$ cat src/rtl/xrv_bus_pkg.sv
// Shared types and constants for the core data-port to APB bridge.
package xrv_bus_pkg;

    typedef enum logic [1:0] {
        ST_IDLE   = 2'd0,
        ST_SETUP  = 2'd1,
        ST_ACCESS = 2'd2,
        ST_DONE   = 2'd3
    } bus_state_e;

    localparam logic [2:0]  APB_PROT_DEFAULT  = 3'b000;
    localparam logic [31:0] ERR_RDATA_DEFAULT = 32'hDEAD_BEEF;

endpackage

$ cat src/rtl/xrv_bus_timeout.sv
// ACCESS-phase cycle counter. Cleared when a transfer starts, counts while
// enabled and saturates instead of wrapping. TIMEOUT=0 disables expiry.
module xrv_bus_timeout #(
    parameter int TIMEOUT = 256
) (
    input  logic clk,
    input  logic rst,
    input  logic clr_i,
    input  logic en_i,
    output logic expired_o
);

    localparam int CW = (TIMEOUT > 0) ? $clog2(TIMEOUT + 1) : 1;
    localparam logic [CW-1:0] CNT_MAX  = CW'(TIMEOUT);
    localparam logic [CW-1:0] CNT_LAST = CW'(TIMEOUT - 1);

    logic [CW-1:0] cnt_q, cnt_d;

    // Next count: clear has priority, then saturating increment.
    always_comb begin
        cnt_d = cnt_q;
        if (clr_i) begin
            cnt_d = '0;
        end else if (en_i && (cnt_q != CNT_MAX)) begin
            cnt_d = cnt_q + 1'b1;
        end
    end

    // Counter register.
    always_ff @(posedge clk or posedge rst) begin
        if (rst) begin
            cnt_q <= '0;
        end else begin
            cnt_q <= cnt_d;
        end
    end

    // Expiry is flagged on the last allowed ACCESS cycle so the FSM aborts
    // after exactly TIMEOUT cycles of waiting.
    assign expired_o = (TIMEOUT != 0) && en_i && (cnt_q == CNT_LAST);

endmodule

$ cat src/rtl/xrv_dbus_apb.sv
// Bridge from the core data port to an APB4 master. Each request is latched,
// run through SETUP/ACCESS with wait states and a timeout, and answered with
// a one-cycle ready pulse plus registered read data.
module xrv_dbus_apb
    import xrv_bus_pkg::*;
#(
    parameter int          AW        = 32,
    parameter int          TIMEOUT   = 256,
    parameter logic [31:0] ERR_RDATA = ERR_RDATA_DEFAULT
) (
    input  logic          clk,
    input  logic          rst,
    input  logic [31:0]   d_addr,
    input  logic          d_wr_req,
    input  logic          d_rd_req,
    input  logic [3:0]    d_be,
    input  logic [31:0]   d_wr_data,
    output logic          d_wr_ready,
    output logic          d_rd_ready,
    output logic [31:0]   d_rd_data,
    output logic [AW-1:0] paddr,
    output logic          psel,
    output logic          penable,
    output logic          pwrite,
    output logic [31:0]   pwdata,
    output logic [3:0]    pstrb,
    output logic [2:0]    pprot,
    input  logic [31:0]   prdata,
    input  logic          pready,
    input  logic          pslverr,
    output logic          bus_err,
    output logic [31:0]   bus_err_addr
);

    bus_state_e  state_q, state_d;
    logic [31:0] addr_q;
    logic [3:0]  be_q;
    logic [31:0] wdata_q;
    logic        wr_q;
    logic        err_q, err_d;
    logic [31:0] rdata_q;
    logic [31:0] eaddr_q;
    logic        accept;
    logic        finish;
    logic        expired;

    xrv_bus_timeout #(
        .TIMEOUT (TIMEOUT)
    ) u_timeout (
        .clk       (clk),
        .rst       (rst),
        .clr_i     (accept),
        .en_i      (state_q == ST_ACCESS),
        .expired_o (expired)
    );

    // Next-state logic; pready takes priority over a coincident timeout.
    always_comb begin
        state_d = state_q;
        err_d   = err_q;
        accept  = 1'b0;
        finish  = 1'b0;
        unique case (state_q)
            ST_IDLE: begin
                if (d_wr_req || d_rd_req) begin
                    accept  = 1'b1;
                    state_d = ST_SETUP;
                end
            end
            ST_SETUP: begin
                state_d = ST_ACCESS;
            end
            ST_ACCESS: begin
                if (pready) begin
                    finish  = 1'b1;
                    err_d   = pslverr;
                    state_d = ST_DONE;
                end else if (expired) begin
                    finish  = 1'b1;
                    err_d   = 1'b1;
                    state_d = ST_DONE;
                end
            end
            ST_DONE: begin
                state_d = ST_IDLE;
            end
            default: begin
                state_d = ST_IDLE;
            end
        endcase
    end

    // State register.
    always_ff @(posedge clk or posedge rst) begin
        if (rst) begin
            state_q <= ST_IDLE;
        end else begin
            state_q <= state_d;
        end
    end

    // Request latch, completion status, read data and error address.
    // A simultaneous read is simply not latched; it is seen again in IDLE.
    always_ff @(posedge clk or posedge rst) begin
        if (rst) begin
            addr_q  <= '0;
            be_q    <= '0;
            wdata_q <= '0;
            wr_q    <= 1'b0;
            err_q   <= 1'b0;
            rdata_q <= '0;
            eaddr_q <= '0;
        end else begin
            err_q <= err_d;
            if (accept) begin
                addr_q  <= d_addr;
                be_q    <= d_be;
                wdata_q <= d_wr_data;
                wr_q    <= d_wr_req;
            end
            if (finish) begin
                if (!wr_q) begin
                    rdata_q <= err_d ? ERR_RDATA : prdata;
                end
                if (err_d) begin
                    eaddr_q <= addr_q;
                end
            end
        end
    end

    assign psel         = (state_q == ST_SETUP) || (state_q == ST_ACCESS);
    assign penable      = (state_q == ST_ACCESS);
    assign paddr        = addr_q[AW-1:0];
    assign pwrite       = wr_q;
    assign pstrb        = wr_q ? be_q : 4'b0000;
    assign pwdata       = wr_q ? wdata_q : 32'h0;
    assign pprot        = APB_PROT_DEFAULT;
    assign d_wr_ready   = (state_q == ST_DONE) && wr_q;
    assign d_rd_ready   = (state_q == ST_DONE) && !wr_q;
    assign bus_err      = (state_q == ST_DONE) && err_q;
    assign d_rd_data    = rdata_q;
    assign bus_err_addr = eaddr_q;

endmodule

$ cat config.mk
export PLATFORM = asap7
export DESIGN_NAME = xrv_dbus_apb
export DESIGN_NICKNAME = d
export VERILOG_FILES = /design/src/rtl/xrv_bus_pkg.sv /design/src/rtl/xrv_bus_timeout.sv /design/src/rtl/xrv_dbus_apb.sv
export SDC_FILE = /design/constraint.sdc
export NUM_CORES = 1
export LEC_CHECK = 0
export ABC_CLOCK_PERIOD_IN_PS = 620
export BUFFER_PORTS_ARGS = -buffer_cell BUFx2_ASAP7_75t_R
export CAP_MARGIN = 20
export CORE_ASPECT_RATIO = 0.9
export CORE_MARGIN = 2
export CORE_UTILIZATION = 55
export CORNER = BC
export DETAILED_ROUTE_END_ITERATION = 12
export PLACE_DENSITY = 0.85
export SETUP_SLACK_MARGIN = 30.0
export SYNTH_ARGS = -nofsm -noshare
export SYNTH_HDL_FRONTEND = slang
export SYNTH_SLANG_ARGS = --single-unit
$ cat constraint.sdc
# times in ps, capacitances in fF
create_clock -name clk -period 620 [get_ports clk]
set_input_delay 31 -clock clk [delete_from_list [all_inputs] [get_ports clk]]
set_output_delay 31 -clock clk [all_outputs]
set_load 1 [all_outputs]
$ cat asap7_excerpts/config.mk
# From asap7/config.mk (excerpt)
# A value set with ?= is a default, which the design's own settings replace.
export DONT_USE_CELLS          = *x1p*_ASAP7* *xp*_ASAP7*
export DONT_USE_CELLS          += SDF* ICG*
export IO_PLACER_H             ?= M4
export IO_PLACER_V             ?= M5
export PLACE_DENSITY ?= 0.60
export MIN_ROUTING_LAYER       ?= M2
export MIN_CLK_ROUTING_LAYER   ?= M4
export MAX_ROUTING_LAYER       ?= M7
$ cat asap7_excerpts/tech.lef
# From asap7/lef/asap7_tech_1x_201209.lef (excerpt)
LAYER M1
  TYPE ROUTING ;
  DIRECTION VERTICAL ;
  PITCH 0.036 ;
  WIDTH 0.018 ;
END M1
LAYER M2
  TYPE ROUTING ;
  DIRECTION HORIZONTAL ;
  WIDTH 0.018 ;
  PITCH 0.045 0.036 ;
END M2
LAYER M3
  TYPE ROUTING ;
  DIRECTION VERTICAL ;
  PITCH 0.036 ;
  WIDTH 0.018 ;
END M3
LAYER M4
  TYPE ROUTING ;
  DIRECTION HORIZONTAL ;
  PITCH 0.048 ;
  WIDTH 0.024 ;
END M4
LAYER M5
  TYPE ROUTING ;
  DIRECTION VERTICAL ;
  PITCH 0.048 ;
  WIDTH 0.024 ;
END M5
LAYER M6
  TYPE ROUTING ;
  DIRECTION HORIZONTAL ;
  PITCH 0.064 ;
  WIDTH 0.032 ;
END M6
LAYER M7
  TYPE ROUTING ;
  DIRECTION VERTICAL ;
  PITCH 0.064 ;
  WIDTH 0.032 ;
  TYPE ROUTING ;
  DIRECTION VERTICAL ;
END M7
# From asap7/lef/asap7sc7p5t_28_R_1x_220121a.lef (excerpt)
SITE asap7sc7p5t
  CLASS CORE ;
  SIZE 0.054 BY 0.270 ;
END asap7sc7p5t
$ cat asap7_excerpts/setRC.tcl
# From asap7/setRC.tcl (excerpt)
# Resistance in kohm and capacitance in fF, per um of wire. Final timing uses extracted values instead.
set_layer_rc -layer M2 -resistance 4.62311E-02 -capacitance 1.84542E-01
set_layer_rc -layer M3 -resistance 3.63251E-02 -capacitance 1.53955E-01
set_layer_rc -layer M4 -resistance 2.03083E-02 -capacitance 1.89434E-01
set_layer_rc -layer M5 -resistance 1.93005E-02 -capacitance 1.71593E-01
set_layer_rc -layer M6 -resistance 1.18619E-02 -capacitance 1.76146E-01
set_layer_rc -layer M7 -resistance 1.25311E-02 -capacitance 1.47030E-01
set_wire_rc -signal -resistance 3.23151E-02 -capacitance 1.73323E-01
set_wire_rc -clock -resistance 5.13971E-02 -capacitance 1.44549E-01
$ cat asap7_excerpts/cells.lib
/* Excerpt of the cell library that the flow read, with its values unchanged. It holds, for a
   selection of cell families, the type with the most total area after synthesis of the first run.
   Some cells of the worst setup path after layout of the first run are included. Some of that
   path's arcs have their delay table, with only the index points near the path's slews and loads.
   Further tables are examples, with their first few index points only. Units and nominal
   conditions, the same in each file, are given once. Everything else is left out. */
/* asap7/lib/NLDM/asap7sc7p5t_AO_RVT_FF_nldm_211120.lib.gz */
library (asap7sc7p5t_AO_RVT_FF_nldm_211120) {
  delay_model : table_lookup;
  capacitive_load_unit (1,ff);
  leakage_power_unit : "1pW";
  time_unit : "1ps";
  voltage_unit : "1V";
  input_threshold_pct_fall : 50;
  input_threshold_pct_rise : 50;
  nom_temperature : 0;
  nom_voltage : 0.77;
  output_threshold_pct_fall : 50;
  output_threshold_pct_rise : 50;
  slew_lower_threshold_pct_fall : 10;
  slew_lower_threshold_pct_rise : 10;
  slew_upper_threshold_pct_fall : 90;
  slew_upper_threshold_pct_rise : 90;
  operating_conditions (PVT_0P77V_0C) {
    process : 1;
    temperature : 0;
    voltage : 0.77;
  }
  cell (AOI22x1_ASAP7_75t_R) {
    area : 0.1458;
    leakage_power () {
      value : 122.703;
    }
    pin (Y) {
      direction : output;
      function : "(!A1 * !B1) + (!A1 * !B2) + (!A2 * !B1) + (!A2 * !B2)";
    }
    pin (A1) {
      direction : input;
      capacitance : 1.19891;
      rise_capacitance : 1.19891;
      fall_capacitance : 1.18192;
    }
    pin (A2) {
      direction : input;
      capacitance : 1.33496;
      rise_capacitance : 1.33496;
      fall_capacitance : 1.33453;
    }
    pin (B1) {
      direction : input;
      capacitance : 1.10319;
      rise_capacitance : 1.10246;
      fall_capacitance : 1.10319;
    }
    pin (B2) {
      direction : input;
      capacitance : 1.24856;
      rise_capacitance : 1.23395;
      fall_capacitance : 1.24856;
    }
  }
}
/* asap7/lib/NLDM/asap7sc7p5t_INVBUF_RVT_FF_nldm_220122.lib.gz */
library (asap7sc7p5t_INVBUF_RVT_FF_nldm_211120) {
  lu_table_template (delay_template_7x7_x1) {
    variable_1 : input_net_transition;
    variable_2 : total_output_net_capacitance;
  }
  cell (INVx1_ASAP7_75t_R) {
    area : 0.04374;
    leakage_power () {
      value : 32.6162;
    }
    pin (Y) {
      direction : output;
      function : "!A";
      timing () {
        related_pin : "A";
        timing_sense : negative_unate;
        timing_type : combinational;
        cell_rise (delay_template_7x7_x1) {
          index_1 ("40, 80, 160");
          index_2 ("23.04, 46.08");
          values ( \
            "76.0423, 136.01", \
            "89.9615, 149.886", \
            "117.616, 178.899" \
          );
        }
      }
    }
    pin (A) {
      direction : input;
      capacitance : 0.683716;
      rise_capacitance : 0.683678;
      fall_capacitance : 0.683716;
    }
  }
}
/* asap7/lib/NLDM/asap7sc7p5t_OA_RVT_FF_nldm_211120.lib.gz */
library (asap7sc7p5t_OA_RVT_FF_nldm_211120) {
  lu_table_template (delay_template_7x7_x1) {
    variable_1 : input_net_transition;
    variable_2 : total_output_net_capacitance;
  }
  power_lut_template (power_template_7x7_x1) {
    variable_1 : input_transition_time;
    variable_2 : total_output_net_capacitance;
  }
  cell (OA21x2_ASAP7_75t_R) {
    area : 0.10206;
    leakage_power () {
      value : 118.393;
    }
    pin (Y) {
      direction : output;
      function : "(A1 * B) + (A2 * B)";
      internal_power () {
        related_pin : "B";
        when : "(!A1 * A2)";
        rise_power (power_template_7x7_x1) {
          index_1 ("5, 10, 20");
          index_2 ("1.44, 2.88");
          values ( \
            "0.2211, 0.231332", \
            "0.215092, 0.224645", \
            "0.210249, 0.217085" \
          );
        }
      }
    }
    pin (A1) {
      direction : input;
      capacitance : 0.618357;
      rise_capacitance : 0.61012;
      fall_capacitance : 0.618357;
    }
    pin (A2) {
      direction : input;
      capacitance : 0.64849;
      rise_capacitance : 0.64849;
      fall_capacitance : 0.648421;
    }
    pin (B) {
      direction : input;
      capacitance : 0.636321;
      rise_capacitance : 0.636321;
      fall_capacitance : 0.629252;
    }
  }
  cell (OA31x2_ASAP7_75t_R) {
    area : 0.2187;
    pin (Y) {
      direction : output;
      function : "(A1 * B1) + (A2 * B1) + (A3 * B1)";
      timing () {
        related_pin : "A3";
        timing_sense : positive_unate;
        timing_type : combinational;
        cell_fall (delay_template_7x7_x1) {
          index_1 ("80, 160, 320");
          index_2 ("1.44, 2.88, 5.76");
          values ( \
            "29.6233, 32.3062, 36.5741", \
            "36.533, 39.4454, 43.9995", \
            "45.6405, 48.9743, 54.0025" \
          );
        }
      }
    }
    pin (A1) {
      direction : input;
      capacitance : 0.976859;
      rise_capacitance : 0.958731;
      fall_capacitance : 0.976859;
    }
    pin (A2) {
      direction : input;
      capacitance : 0.981166;
      rise_capacitance : 0.965254;
      fall_capacitance : 0.981166;
    }
    pin (A3) {
      direction : input;
      capacitance : 1.15869;
      rise_capacitance : 1.15869;
      fall_capacitance : 1.1571;
    }
    pin (B1) {
      direction : input;
      capacitance : 0.556164;
      rise_capacitance : 0.556164;
      fall_capacitance : 0.54864;
    }
  }
}
/* asap7/lib/NLDM/asap7sc7p5t_SIMPLE_RVT_FF_nldm_211120.lib.gz */
library (asap7sc7p5t_SIMPLE_RVT_FF_nldm_250407) {
  lu_table_template (delay_template_7x7) {
    variable_1 : input_net_transition;
    variable_2 : total_output_net_capacitance;
  }
  cell (AND4x1_ASAP7_75t_R) {
    area : 0.10206;
    pin (Y) {
      direction : output;
      function : "(A * B * C * D)";
      timing () {
        related_pin : "A";
        timing_sense : positive_unate;
        timing_type : combinational;
        cell_rise (delay_template_7x7) {
          index_1 ("160, 320");
          index_2 ("11.52, 23.04");
          values ( \
            "72.2056, 102.867", \
            "84.6204, 115.229" \
          );
        }
      }
    }
    pin (A) {
      direction : input;
      capacitance : 0.65759;
      rise_capacitance : 0.656388;
      fall_capacitance : 0.65759;
    }
    pin (B) {
      direction : input;
      capacitance : 0.613859;
      rise_capacitance : 0.613859;
      fall_capacitance : 0.603316;
    }
    pin (C) {
      direction : input;
      capacitance : 0.612111;
      rise_capacitance : 0.612111;
      fall_capacitance : 0.600632;
    }
    pin (D) {
      direction : input;
      capacitance : 0.630056;
      rise_capacitance : 0.630056;
      fall_capacitance : 0.617848;
    }
  }
  cell (NOR3x2_ASAP7_75t_R) {
    area : 0.2916;
    pin (Y) {
      direction : output;
      function : "(!A * !B * !C)";
      timing () {
        related_pin : "B";
        timing_sense : negative_unate;
        timing_type : combinational;
        cell_fall (delay_template_7x7) {
          index_1 ("80, 160, 320");
          index_2 ("11.52, 23.04, 46.08, 92.16");
          values ( \
            "41.2366, 57.9295, 85.6539, 139.739", \
            "54.2569, 75.9824, 110.088, 165.794", \
            "72.2309, 100.763, 145.312, 214.303" \
          );
        }
      }
    }
    pin (A) {
      direction : input;
      capacitance : 2.90047;
      rise_capacitance : 2.90047;
      fall_capacitance : 2.88995;
    }
    pin (B) {
      direction : input;
      capacitance : 2.83544;
      rise_capacitance : 2.73629;
      fall_capacitance : 2.83544;
    }
    pin (C) {
      direction : input;
      capacitance : 2.63188;
      rise_capacitance : 2.52492;
      fall_capacitance : 2.63188;
    }
  }
}
/* asap7/lib/NLDM/asap7sc7p5t_SEQ_RVT_FF_nldm_220123.lib */
library (asap7sc7p5t_SEQ_RVT_FF_nldm_220123) {
  lu_table_template (delay_template_7x7) {
    variable_1 : input_net_transition;
    variable_2 : total_output_net_capacitance;
  }
  power_lut_template (passive_power_template_7x1) {
    variable_1 : input_transition_time;
  }
  cell (DFFASRHQNx1_ASAP7_75t_R) {
    area : 0.37908;
    leakage_power () {
      value : 190.671;
    }
    pin (QN) {
      direction : output;
      function : "IQN";
      timing () {
        related_pin : "CLK";
        timing_sense : non_unate;
        timing_type : rising_edge;
        cell_fall (delay_template_7x7) {
          index_1 ("10, 20");
          index_2 ("5.76, 11.52, 23.04");
          values ( \
            "57.9249, 73.4601, 101.169", \
            "60.73, 76.2625, 103.966" \
          );
        }
      }
    }
    pin (CLK) {
      direction : input;
      capacitance : 0.503152;
      rise_capacitance : 0.503152;
      fall_capacitance : 0.502958;
      internal_power () {
        when : "(!D * !RESETN * !SETN * !QN)";
        rise_power (passive_power_template_7x1) {
          index_1 ("5, 10");
          values ( \
            "0.3345, 0.32966" \
          );
        }
      }
    }
    pin (D) {
      direction : input;
      capacitance : 0.623429;
      rise_capacitance : 0.623429;
      fall_capacitance : 0.620511;
    }
    pin (RESETN) {
      direction : input;
      capacitance : 0.802909;
      rise_capacitance : 0.802909;
      fall_capacitance : 0.800303;
    }
    pin (SETN) {
      direction : input;
      capacitance : 1.16446;
      rise_capacitance : 1.16211;
      fall_capacitance : 1.16446;
    }
    ff (IQN,IQNN) {
      clear : "!SETN";
      clocked_on : "CLK";
      next_state : "!D";
      preset : "!RESETN";
    }
  }
}
# Yosys cells after proc, flatten, opt, wreduce, memory -nomap -nowiden
# Index checks and enable logic that the tools add are counted.
classes:
  add_sub_neg: 1
  eq_ne: 7
  mux: 17
  bitwise: 1
  reduce_logical: 13
op_table:
  columns: ["cell", "count"]
  rows:
  - ["$mux W32", 2]
  - ["$mux W9", 2]
  - ["$add A9 B1 Y9 const B", 1]
  - ["$eq A9 B8 Y1 const B", 1]
  - ["$ne A9 B9 Y1 const B", 1]
  - ["$mux W1", 8]
  - ["$pmux W2 S4", 1]
  - ["$mux W2", 3]
  - ["$reduce_and A2 Y1", 3]
  - ["$logic_and A1 B1 Y1", 5]
  - ["$eq A2 B2 Y1 const B", 2]
  - ["$mux W4", 1]
  - ["$ne A3 B3 Y1 const B", 1]
  - ["$eq A2 B1 Y1 const B", 1]
  - ["$logic_not A2 Y1", 1]
  - ["$logic_or A1 B1 Y1", 2]
  - ["$ne A2 B2 Y1 const B", 1]
  - ["$reduce_bool A2 Y1", 1]
  - ["$logic_not A1 Y1", 1]
  - ["$not A1 Y1", 1]
word_totals:
  ff_bits: 145
  in_bits: 106

# Longest topological paths before layout
# Gate-level depths: netlist of the first run.
depth:
  word_depth: 6
  depth_mapped: 6
  mapped_depth_nobuf: 4

# Cells and area by module
# Synthesis of the first run repeated with hierarchy kept, for this count alone.
hier_totals:
  cells_unflattened: 646
  hier_area_um2: 97.205
modules_own_cells:
  columns: ["mod", "n_inst", "cells_per_inst", "area_per_inst_um2", "seq_area_each_um2"]
  rows:
  - ["xrv_dbus_apb", 1, 596, 89.827, 51.555]
  - ["xrv_bus_timeout", 1, 50, 7.377, 3.412]

# Least setup slack after synthesis of the first run
# Ideal clock, no wire load.
synth_path:
  path_type: "reg-to-reg"
  startpoint: "register u_timeout.cnt_q[0]"
  endpoint: "register rdata_q[10], in the netlist d_rd_data[10]"
  setup_ps: 14.7
  arrival_time_ps: 198.9
  t_required_ps: 605.3
  slack_ps: 406.4
  path_stages_with_launch: 7
  path_buffers: 2
  period_less_slack_ps: 213.6
  path_cell_list: "DFFASRHQNx1 OR5x1 OA211x2 BUFx6f NOR3x2 BUFx12f OA31x2"
synth_via:
  elab_chain_cells: 6
  word_cells_on_any_way: 10
synth_lines:
  columns: ["item", "line_no", "text"]
  rows:
  - ["start, declared", "xrv_bus_timeout.sv:17", "logic [CW-1:0] cnt_q, cnt_d;"]
  - ["start signal, assigned", "xrv_bus_timeout.sv:34", "cnt_q <= cnt_d;"]
  - ["$eq A9 B8 Y1 *", "xrv_bus_timeout.sv:40", "assign expired_o = (TIMEOUT != 0) && en_i && (cnt_q == CNT_LAST);"]
  - ["$logic_and A1 B1 Y1 *", "xrv_bus_timeout.sv:40", null]
  - ["$mux W1", "xrv_dbus_apb.sv:78", "end else if (expired) begin"]
  - ["$mux W1", "xrv_dbus_apb.sv:74", "if (pready) begin"]
  - ["$mux W1", "xrv_dbus_apb.sv:63", "unique case (state_q)"]
  - ["$mux W32 / $reduce_and A2 Y1 (equally long branches)", null, null]
  - ["end signal, assigned", "xrv_dbus_apb.sv:123", "rdata_q <= err_d ? ERR_RDATA : prdata;"]
  - ["end, declared", "xrv_dbus_apb.sv:41", "logic [31:0] rdata_q;"]
# Every way passes the cells marked *; elsewhere a longest branch is shown, timed or not.
# A chain may end at the register's enable or synchronous reset.

# Worst setup path in the final report of the first run
layout_path:
  startpoint: "register state_q[1]"
  endpoint: "register rdata_q[6], in the netlist d_rd_data[6]"
layout_via:
  elab_chain_cells: 6
  word_cells_on_any_way: 10
layout_lines:
  columns: ["item", "line_no", "text"]
  rows:
  - ["start, declared", "xrv_dbus_apb.sv:35", "bus_state_e state_q, state_d;"]
  - ["start signal, assigned", "xrv_dbus_apb.sv:98", "state_q <= state_d;"]
  - ["$eq A2 B2 Y1 *", "xrv_dbus_apb.sv:53, xrv_dbus_apb.sv:63", null]
  - ["$logic_and A1 B1 Y1", "xrv_bus_timeout.sv:40", null]
  - ["$mux W1", "xrv_dbus_apb.sv:78", null]
  - ["$mux W1", "xrv_dbus_apb.sv:74", null]
  - ["$mux W1", "xrv_dbus_apb.sv:63", null]
  - ["$mux W32 / $reduce_and A2 Y1 (equally long branches)", null, null]
# Marks and branches as above.

# The excerpt's cells in the synthesized netlist of the first run
synth_cell_usage:
  columns: ["lib_cell", "count", "total_area_um2"]
  rows:
  - ["DFFASRHQNx1", 145, 54.967]
  - ["OA21x2", 77, 7.859]
  - ["OA31x2", 34, 7.436]
  - ["INVx1", 107, 4.680]
  - ["AOI22x1", 32, 4.666]
  - ["NOR3x2", 1, 0.292]
  - ["AND4x1", 2, 0.204]
  - ["other types (23)", 272, 25.457]
  - ["all cells", 670, 105.559]

# Worst setup path after layout of the first run, arc by arc
# With extracted wires. A load is pins plus wire; the timer also models wire resistance, so a delay can differ from the table's value at that load.
layout_launch:
  path_type: "reg-to-reg"
  launch_clock_arrival_ps: 60.2
layout_arcs:
  columns: ["lib_cell", "pins", "edge_in_out", "input_wire_delay_ps", "input_slew_ps", "load_cap_fF", "arc_delay_ps"]
  rows:
  - ["DFFASRHQNx1", "CLK -> QN", "rise -> fall", 0.0, 11.9, 11.10, 72.1]
  - ["INVx1", "A -> Y", "fall -> rise", 1.0, 68.9, 28.54, 96.5]
  - ["AND4x1", "A -> Y", "rise -> rise", 1.0, 186.2, 11.86, 74.0]
  - ["NOR3x2", "B -> Y", "rise -> fall", 1.5, 80.0, 32.96, 67.2]
  - ["OA31x2", "A3 -> Y", "fall -> fall", 7.8, 107.6, 0.95, 31.0]
layout_path_end:
  arrival_time_ps: 412.6
  t_required_ps: 675.9
  slack_ps: 263.4

==> reports/qor.csv, run 1 <==
stage,metric,value,unit
run_status,status,finished clean,
logic_synthesis,synthesized cell area,106,um2
critical_path,Setup crit end kind,flip-flop,
die,die area,319,um2
clock_tree,CTS tree,built,
power,Sequential Power Share,36.1,%
sta,final setup vio count,0,
power,power per cell area,14200,mW/mm2
sta,clk_skew,3.97,ps
die,num ports,247,
power,clock group share of total power,17.7,%
critical_path,CP Launch Type,flip-flop,
logic_synthesis,Synth Flop Type,DFFASRHQNx1,
placed_design,post-DP HPWL,1910,um
placed_design,number of port buffers,243,
die,Die X,18.6,um
global_route,largest net degree at the start of global routing,93,
sta,final setup TNS,0,ps
die,row count,48,
die,chip height,17.1,um
placed_design,Final Wtd Congestion,0.549,
power,sw power,0.755,mW
global_route,GRT overflow,0,
flow_run,max_cap viols,0,
clock_tree,H-tree lvl count,4,
logic_synthesis,Netlist cell types,30,
cells_and_area,fraction of layout cells with a size suffix above 1,50.2,%
sta,Rel. slew slack,41.3,%
critical_path,crit path max fanout,35,
power,switching share of power,36.4,%
global_route,Total GRT Usage,10.5,%
clock_tree,post_cts resized,0,
power,Comb power frac,46.2,%
sta,worst hold margin,4.56,ps
cells_and_area,design area,146,um2
clock_tree,TritonCTS Buffers,17,
die,Initial Utilization,56.1,%
power,worst vdd ir,5.74,mV
sta,Max Slew Vio Count,0,
clock_tree,Clock Tree Buf Depth,2,
routing,DRT Pass-1 Iters,4,
routing,vias per cell,6.52,
sta,final setup margin,263,ps
die,CORE AREA,188,um2
routing,DR vias,8518,
logic_synthesis,sequential area share after synthesis,52.1,%
clock_tree,"CTS clk-pin slew, worst paths",14,ps
routing,post-DR wirelength/cell,2.15,um
routing,final WL,2800,um
logic_synthesis,Post-synth ARST share,100,%
cells_and_area,Syn-to-layout area delta,38.6,%
logic_synthesis,#FFs+latches synth,145,
worst_hold_path,Tightest Hold Check Type,in -> reg,
cells_and_area,Nets,1303,
placed_design,DP Area,129,um2
clock_tree,Clock Sink Count,145,
global_route,vias in the first global route,8013,
power,leakage,70.9,nW
routing,DRT antenna net count,0,
sta,Final Hold Viols,0,
logic_synthesis,Gate Count Post-Synth,670,
critical_path,CP arrival,413,ps
clock_tree,"Clk Latency, worst-skew pair",62,ps
critical_path,WS Path Type,reg -> reg,
critical_path,CP required,676,ps
logic_synthesis,synth warn,1,
sta,final worst path period share,57.5,%
sta,Max Clk Rate,2800,MHz
clock_tree,post-CTS setup buffers,0,
sta,Final min period,357,ps
routing,Post-route DRC,0,
sta,RSZ-0062 raised after global routing,false,
routing,initial drt markers,171,
global_route,global-route wire length before repair,4340,um
power,Cell Int Power,1.32,mW
placed_design,pre-CTS setup slack,268,ps
cells_and_area,ANT cells,0,
sta,Worst-Margin Slew,188,ps
clock_tree,Root Driver,BUFx4,
logic_synthesis,Avg Inst Size Synth,0.158,um2
-- worst max-delay path, cell delays in order (launching register included) --
cell	delay, ps
DFFASRHQNx1	72
INVx1	96
AND4x1	74
NOR3x2	67
OA31x2	31
-- layer usage --
metal	global-route usage (%)	routed length (um)	vias up
M1	-	-	3087
M2	22.1	893	4544
M3	20.4	1340	732
M4	5.02	411	153
M5	3.89	156	2
M6	0	0	0
M7	0	0	-
-- cells by family after synthesis --
| logic type | Yosys count | share of synthesized area (%) |
|---|---|---|
| compound gates | 187 | 23.8 |
| simple gates | 172 | 14.7 |
| buf+inv | 160 | 8.76 |
| flops | 145 | 52.1 |
| xor+xnor | 4 | 0.608 |
| other cells | 2 | 0.0829 |
-- per-stage QoR --
stage	util [%]	total power [mW]	cells
3_5_place_dp	68.5	1.68	1110
2_1_floorplan	-	1.43	816
5_1_grt	77.7	2.14	1306
4_1_cts	77.7	2.07	1306
3_3_place_gp	68.3	1.67	1109
6_report	77.7	2.07	1306
-- final cells by class --
class | instances | area, um2
well taps | 96 | 2.80
flip-flops and latches | 145 | 55.0
multi-input cells | 363 | 41.3
inverters | 107 | 4.71
clock inverters | 8 | 0.744
tie cells | 148 | 6.47
repair buffers | 415 | 30.7
fillers | 789 | 41.9
clock buffers | 24 | 4.72
-- Yosys cell counts (3+ instances only) --
| cell type | instances | area share, % |
|---|---|---|
| DFFASRHQNx1 | 145 | 52 |
| INVx1 | 107 | 4.4 |
| OA21x2 | 77 | 7.4 |
| NAND2x1 | 41 | 3.4 |
| BUFx2 | 39 | 2.7 |
| OAI21x1 | 39 | 4.3 |
| AND3x1 | 38 | 3.1 |
| NOR2x1 | 37 | 3.1 |
| OR2x2 | 37 | 3.1 |
| OA31x2 | 34 | 7.0 |
| AOI22x1 | 32 | 4.4 |
| BUFx3 | 8 | 0.66 |
| OR3x1 | 5 | 0.41 |
| AND2x2 | 4 | 0.33 |
| XOR2x2 | 4 | 0.61 |
| BUFx4f | 3 | 0.33 |
| OR5x1 | 3 | 0.33 |
-- power by group through the flow --
stage | Combinational (mW) | Sequential [mW] | Clock [mW]
finish | 0.959 | 0.748 | 0.367
global route | 1.01 | 0.757 | 0.378
CTS | 0.955 | 0.745 | 0.367
detailed placement | 0.930 | 0.752 | 0
global placement | 0.917 | 0.750 | 0
floorplan | 0.697 | 0.734 | 0
-- final timing paths --
kind	from	endpoint	slack, ps	cells past startpoint
max	state_q[1]$_DFFE_PP0P_	d_rd_data[6]$_DFFE_PP0P_	263	4
min	d_addr[21]	paddr[21]$_DFFE_PP0P_	5	4
max reg2reg	state_q[1]$_DFFE_PP0P_	d_rd_data[6]$_DFFE_PP0P_	263	4
min reg2reg	bus_err_addr[21]$_DFFE_PP0P_	bus_err_addr[21]$_DFFE_PP0P_	39	1
max in group asynchronous	rst	wdata_q[8]$_DFFE_PP0P_	506	5
min in group asynchronous	rst	bus_err_addr[10]$_DFFE_PP0P_	8	4
-- flip-flops by register name (all words and copies together), names as in the netlist --
signal           count
state_q              2
pwrite               1
err_q                1
paddr               32
bus_err_addr        32
u_timeout.cnt_q      9
d_rd_data           32
wdata_q             32
be_q                 4
-- timing repair --
item                       4_1_cts  5_1_grt
setup endpoints to repair        0        0
hold endpoints to repair       133        0
hold buffers                   164        0
-- layout by cell type (no fill, tap or decap), types with 2 or more instances in the layout --
cell         count
INVx4            5
BUFx2          408
INVx5            3
OAI21x1         39
AND4x1           2
OR4x1            2
OR3x1            5
XOR2x2           4
OA31x2          34
BUFx10          16
OR2x2           37
BUFx3            6
BUFx12           4
INVx1          106
TIEHIx1        145
AND3x1          38
AND2x2           4
NOR2x1          37
OA211x2          2
AOI22x1         32
BUFx8            2
TIELOx1          3
DFFASRHQNx1    145
NAND2x1         41
OR5x1            3
OA21x2          77
(Power assumes the default switching activity.)
==> run 2: changes to the inputs <==
--- a/config.mk
+++ b/config.mk
@@ -5,15 +5,15 @@
 export SDC_FILE = /design/constraint.sdc
 export NUM_CORES = 1
 export LEC_CHECK = 0
-export ABC_CLOCK_PERIOD_IN_PS = 620
+export ABC_CLOCK_PERIOD_IN_PS = 310
 export BUFFER_PORTS_ARGS = -buffer_cell BUFx2_ASAP7_75t_R
 export CAP_MARGIN = 20
 export CORE_ASPECT_RATIO = 0.9
 export CORE_MARGIN = 2
-export CORE_UTILIZATION = 55
+export CORE_UTILIZATION = 48
 export CORNER = BC
 export DETAILED_ROUTE_END_ITERATION = 12
-export PLACE_DENSITY = 0.85
+export PLACE_DENSITY = 0.78
 export SETUP_SLACK_MARGIN = 30.0
 export SYNTH_ARGS = -nofsm -noshare
 export SYNTH_HDL_FRONTEND = slang
==> constraint.sdc (replaced) <==
# times in ps, capacitances in fF
create_clock -name clk -period 310 [get_ports clk]
set_input_delay 15.5 -clock clk [delete_from_list [all_inputs] [get_ports clk]]
set_output_delay 15.5 -clock clk [all_outputs]
set_load 1 [all_outputs]
==> run 2 against run 1 <==
Against the previous run: cell area grew 6.5%; cell count grew 11%; global-route usage shrank 0.61 points; non-clock buffer count grew 136; maximum frequency grew 30%; critical path depth grew 1; sequential power grew 98%; largest power group unchanged.
==> reports/qor.csv, run 2 (synthesis gave the netlist of run 1 again) <==
stage,metric,value,unit,change
run_status,status,finished clean,,
critical_path,r2r worst-path depth,5,,+1
critical_path,crit path max fanout,32,,-8.6%
die,row count,51,,+6.3%
clock_tree,Clock Sink Count,145,,unchanged
placed_design,# placed instances,1121,,+0.99%
cells_and_area,final design utilization,72.8,%,-4.9 points
placed_design,DP Area,130,um2,+0.48%
clock_tree,"CTS clk-pin slew, worst paths",12,ps,-2 ps
clock_tree,Post-CTS Hold Fix Bufs,231,,+41%
clock_tree,H-tree lvl count,4,,unchanged
global_route,global-route wire length before repair,4460,um,+2.8%
cells_and_area,fraction of layout cells with a size suffix above 1,55.2,%,+5.0 points
power,Total Power,4.29,mW,+110%
critical_path,Critical Path Most Common Cell,OA31x2,,
critical_path,Setup crit end kind,flip-flop,,
clock_tree,post_cts resized,0,,unchanged
global_route,Total GRT Usage,9.84,%,-0.61 points
power,power per cell area,27500,mW/mm2,+94%
placed_design,pre-CTS setup slack,60.3,ps,-208 ps
sta,Rel. slew slack,57.7,%,+16 points
clock_tree,Clock Tree Buf Depth,2,,unchanged
cells_and_area,design area,156,um2,+6.5%
sta,final setup margin,36.0,ps,-227 ps
clock_tree,CTS tree,built,,
critical_path,WS Path Type,reg -> reg,,
routing,initial drt markers,226,,+32%
clock_tree,TritonCTS Buffers,17,,unchanged
die,chip height,18.1,um,+5.4%
die,num ports,247,,unchanged
cells_and_area,Nets,1439,,+10%
cells_and_area,"most common cell after layout, fill and taps aside",BUFx2,,
power,worst vdd ir,11.1,mV,+93%
cells_and_area,final std cells w/o fill,1447,,+11%
placed_design,Final Wtd Congestion,0.544,,-1.0%
cells_and_area,fillcell total,970,,+23%
cells_and_area,Syn-to-layout area delta,47.7,%,
global_route,GRT overflow,0,,unchanged
critical_path,CP required,357,ps,-319 ps
sta,Max Clk Rate,3650,MHz,+30%
flow_run,max_cap viols,0,,unchanged
placed_design,post-DP HPWL,1920,um,+0.59%
routing,final WL,3040,um,+8.3%
global_route,vias in the first global route,8199,,+2.3%
sta,Final min period,274,ps,-82.6 ps
routing,vias per cell,6.31,,-3.2%
critical_path,crit-path cells,"OR5x1, OA31x2, OR2x2, OA31x2, BUFx2",,
clock_tree,Root Driver,BUFx4,,
critical_path,slowest cell on the critical path,OR2x2,,
die,Initial Utilization,49.3,%,-6.8 points
die,CORE AREA,214,um2,+14%
routing,DR vias,9132,,+7.2%
cells_and_area,ANT cells,0,,unchanged
routing,Post-route DRC,0,,unchanged
critical_path,worst stage delay on the critical path,59,ps,-38 ps
sta,Final Hold Viols,0,,unchanged
sta,RSZ-0062 raised after global routing,false,,
critical_path,CP arrival,321,ps,-92 ps
sta,final setup vio count,0,,unchanged
placed_design,number of port buffers,243,,unchanged
sta,Max Slew Vio Count,0,,unchanged
cells_and_area,"commonest cells after routing, fill and taps aside","BUFx2, DFFASRHQNx1, TIEHIx1",,
routing,DRT Pass-1 Iters,4,,unchanged
worst_hold_path,Tightest Hold Check Type,in -> async,,
sta,clk_skew,3.83,ps,-0.143 ps
sta,final worst path period share,88.4,%,+31 points
global_route,largest net degree at the start of global routing,62,,-33%
clock_tree,"Clk Latency, worst-skew pair",62,ps,about the same
routing,DRT antenna net count,0,,unchanged
sta,worst hold margin,0.238,ps,-4.33 ps
die,Die X,19.6,um,+5.5%
clock_tree,post-CTS setup buffers,0,,unchanged
power,leakage,77.8,nW,+9.6%
die,die area,355,um2,+11%
routing,post-DR wirelength/cell,2.10,um,-2.2%
sta,final setup TNS,0,ps,unchanged
sta,Worst-Margin Slew,135,ps,-52.3 ps
critical_path,CP Launch Type,flip-flop,,
[run 2: cell types whose count changed in the layout (fill, tap and decap cells not counted)]
cell,delta
BUFx12,-4
INVx4,-4
BUFx3,+2
BUFx2,+131
BUFx8,-1
BUFx6f,+4
INVx3,+7
CKINVDCx5p33,+1
BUFx16f,-1
[run 2: cell type report]
cell class / instances / area [um2] / area share (%)
flip-flops and latches: 145 / 55.0 / 35.3
multi-input cells: 363 / 41.3 / 26.5
repair buffers: 551 / 40.6 / 26.1
tie cells: 148 / 6.47 / 4.15
inverters: 107 / 4.71 / 3.02
clock buffers: 19 / 3.62 / 2.32
well taps: 102 / 2.97 / 1.91
clock inverters: 12 / 1.22 / 0.786
[run 2: path summary, 6_finish.rpt]
check,startpoint,to,slack [ps]
setup / recovery,u_timeout.cnt_q[0]$_DFFE_PP0P_,d_rd_data[19]$_DFFE_PP0P_,36
max in group asynchronous,rst,d_rd_data[22]$_DFFE_PP0P_,253
min in group clk,d_addr[29],paddr[29]$_DFFE_PP0P_,2
hold reg to reg,bus_err_addr[9]$_DFFE_PP0P_,bus_err_addr[9]$_DFFE_PP0P_,39
hold / removal,rst,d_rd_data[8]$_DFFE_PP0P_,0.2
setup reg to reg,u_timeout.cnt_q[0]$_DFFE_PP0P_,d_rd_data[19]$_DFFE_PP0P_,36
[run 2: metal layers]
metal	track usage (%)	vias to the layer above	wire [um]
M4	4.92	157	425
M2	20.7	4885	998
M7	0	-	0
M1	-	3358	-
M5	4.04	0	178
M3	18.9	732	1440
M6	0	0	0
[run 2: worst max-delay path, delay by kind of cell (launching register included)]
kind            cells  cell delay (ps)
flops               1               56
simple gates        2               86
compound gates      2               81
buf+inv             1               13
[run 2: power breakdown]
group	internal (mW)	leakage (nW)	total, mW	switching (mW)
Clock	0.346	4.15	0.647	0.302
Sequential	1.21	17.7	1.48	0.275
Combinational	1.16	55.9	2.16	1.00
Total	2.71	77.8	4.29	1.58
==> run 3: changes to the inputs <==
--- a/config.mk
+++ b/config.mk
@@ -12,6 +12,7 @@
 export CORE_MARGIN = 2
 export CORE_UTILIZATION = 48
 export CORNER = BC
+export CTS_BUF_LIST = BUFx16f_ASAP7_75t_R
 export DETAILED_ROUTE_END_ITERATION = 12
 export PLACE_DENSITY = 0.78
 export SETUP_SLACK_MARGIN = 30.0
==> run 3 against run 2 <==
Against the previous run: via count down 8.0%; clock skew up 2.7 ps; clock-buffer cell count down 2; critical path type unchanged; highest routed layer unchanged.
==> reports/qor.csv, run 3 (synthesis gave the netlist of run 1 again) <==
stage,metric,value,unit,change
die,Initial Utilization,49.3,%,unchanged
sta,final setup TNS,0,ps,unchanged
cells_and_area,"commonest cells after routing, fill and taps aside","BUFx2, DFFASRHQNx1, TIEHIx1",,
clock_tree,Clock Sink Count,145,,unchanged
cells_and_area,fillcell total,1023,,+5.5%
global_route,GRT overflow,0,,unchanged
routing,DR vias,8404,,-8.0%
sta,Max Slew Vio Count,0,,unchanged
power,Cell Int Power,2.73,mW,+0.49%
power,worst vdd ir,13.8,mV,+25%
global_route,vias in the first global route,7806,,-4.8%
cells_and_area,register area,55.0,um2,unchanged
critical_path,slowest cell on the critical path,DFFASRHQNx1,,
die,num ports,247,,unchanged
placed_design,number of port buffers,243,,unchanged
routing,vias per cell,6.39,,+1.2%
die,CORE AREA,214,um2,unchanged
critical_path,CP Launch Type,flip-flop,,
critical_path,CP required,340,ps,-17 ps
clock_tree,post_cts resized,0,,unchanged
clock_tree,Clock Tree Buf Depth,2,,unchanged
die,Die X,19.6,um,unchanged
routing,DRT antenna net count,0,,unchanged
routing,Post-route DRC,0,,unchanged
routing,initial drt markers,204,,-9.7%
die,die area,355,um2,unchanged
placed_design,DP Area,130,um2,unchanged
clock_tree,TritonCTS Buffers,17,,unchanged
critical_path,Setup crit end kind,flip-flop,,
clock_tree,CTS tree,built,,
global_route,global-route wire length before repair,4250,um,-4.8%
clock_tree,H-tree lvl count,4,,unchanged
routing,final WL,2760,um,-9.3%
power,Sequential Power Share,34.7,%,+0.2 points
placed_design,Final Wtd Congestion,0.544,,unchanged
power,power per cell area,28800,mW/mm2,+4.5%
die,row count,51,,unchanged
placed_design,# placed instances,1121,,unchanged
sta,final setup vio count,0,,unchanged
die,chip height,18.1,um,unchanged
sta,Max Clk Rate,3780,MHz,+3.6%
cells_and_area,"most common cell after layout, fill and taps aside",BUFx2,,
critical_path,crit path max fanout,25,,-22%
cells_and_area,multi-input logic area,41.3,um2,unchanged
run_status,status,finished clean,,
critical_path,WS Path Type,reg -> reg,,
worst_hold_path,Tightest Hold Check Type,in -> reg,,
sta,Final Hold Viols,0,,unchanged
power,Total Power,4.27,mW,-0.57%
clock_tree,"CTS clk-pin slew, worst paths",11,ps,about the same
critical_path,worst r2r src,u_timeout.cnt_q[0]$_DFFE_PP0P_,,
power,sw power,1.54,mW,-2.4%
placed_design,post-DP HPWL,1920,um,unchanged
critical_path,end point of the critical path,d_rd_data[31]$_DFFE_PP0P_,,
routing,DRT Pass-1 Iters,3,,-1
cells_and_area,Syn-to-layout area delta,40.5,%,
clock_tree,Root Driver,BUFx16f,,
sta,Worst-Margin Slew,146,ps,+11.0 ps
cells_and_area,design area,148,um2,-4.9%
power,leakage,72.7,nW,-6.5%
critical_path,worst stage delay on the critical path,56,ps,-3 ps
global_route,Total GRT Usage,9.30,%,-0.54 points
power,switching share of power,36.1,%,-0.68 points
cells_and_area,Nets,1308,,-9.1%
critical_path,CP Launch Point,u_timeout.cnt_q[0]$_DFFE_PP0P_,,
global_route,largest net degree at the start of global routing,62,,unchanged
critical_path,CP arrival,295,ps,-26 ps
critical_path,crit-path cells,"OR5x1, OA211x2, NOR3x2, OA31x2",,
sta,clk_skew,6.53,ps,+2.71 ps
cells_and_area,fraction of layout cells with a size suffix above 1,50.2,%,-4.9 points
power,Comb power frac,45.0,%,-5.4 points
clock_tree,"Clk Latency, worst-skew pair",48,ps,-14 ps
cells_and_area,final std cells w/o fill,1316,,-9.1%
sta,RSZ-0062 raised after global routing,false,,
cells_and_area,ANT cells,0,,unchanged
routing,post-DR wirelength/cell,2.09,um,-0.29%
sta,Final min period,265,ps,-9.43 ps
critical_path,r2r setup slk,45,ps,+9 ps
critical_path,r2r worst-path depth,4,,-1
power,clock group share of total power,20.2,%,+5.1 points
sta,final worst path period share,85.3,%,-3.0 points
flow_run,max_cap viols,0,,unchanged
critical_path,worst flop-to-flop path endpoint,d_rd_data[31]$_DFFE_PP0P_,,
sta,Rel. slew slack,54.2,%,-3.4 points
## run 3: cell count changes in the layout (fill, tap and decap cells not counted)
cell,change
INVx1,+1
BUFx10,-16
BUFx16f,+17
BUFx2,-132
BUFx8,-1
BUFx4,-1
INVx2,+1
## run 3: final cells by class
type	count	share of cell area, %
sequential	145	37.1
multi-input combinational	363	27.8
timing repair buffer	420	21.0
tie	148	4.37
clock buffer	17	3.68
inverter	107	3.18
tap	102	2.01
clock inverter	14	0.895
## run 3: per-layer routing
metal | part of all wire (%) | wire length, um | GRT usage, % | vias to the layer above
M1 | - | - | - | 3097
M2 | 34 | 944 | 20.2 | 4494
M3 | 45 | 1230 | 17.2 | 664
M4 | 15 | 407 | 4.96 | 149
M5 | 6.3 | 173 | 3.59 | 0
M6 | 0 | 0 | 0 | 0
M7 | 0 | 0 | 0 | -
## run 3: worst max-delay path: cells and delay by family (launching register included)
| family | cells | cell delay [ps] |
|---|---|---|
| and+or+nand+nor | 2 | 95 |
| AOI/OAI and AO/OA | 2 | 79 |
| DFF | 1 | 56 |
## run 3: timing repair
| item | in CTS | in global routing |
|---|---|---|
| hold endpoints to repair | 138 | 0 |
| endpoints found under the setup margin | 0 | 0 |
| hold buffers | 164 | 0 |
| setup buffers | 0 | 0 |
## run 3: power groups by stage
stage	logic (mW)	registers, mW	clock network (mW)
after floorplan	1.39	1.46	0
after global placement	1.86	1.49	0
after detailed placement	1.88	1.49	0
after CTS	1.93	1.48	0.869
after global routing	2.02	1.50	0.894
final	1.92	1.48	0.863
## run 3: how the worst min path moves through the flow
stage | startpoint | to | depth (start not counted)
global placement | d_wr_data[8] | wdata_q[8]$_DFFE_PP0P_ | 2
CTS | d_addr[26] | paddr[26]$_DFFE_PP0P_ | 4
floorplan | d_wr_req | pwrite$_DFFE_PP0P_ | 1
global route | d_wr_data[19] | wdata_q[19]$_DFFE_PP0P_ | 4
detailed placement | d_wr_data[17] | wdata_q[17]$_DFFE_PP0P_ | 2
finish | d_wr_data[20] | wdata_q[20]$_DFFE_PP0P_ | 4
## run 3: through the flow
stage	setup slack (ps)	hold WS, ps	utilization (%)
floorplan	96.4	20.0	-
global placement	62.6	31.8	60.5
detailed placement	60.3	32.0	60.5
CTS	55.0	1.80	69.2
global route	41.6	0.948	69.2
finish	45.4	3.06	69.2
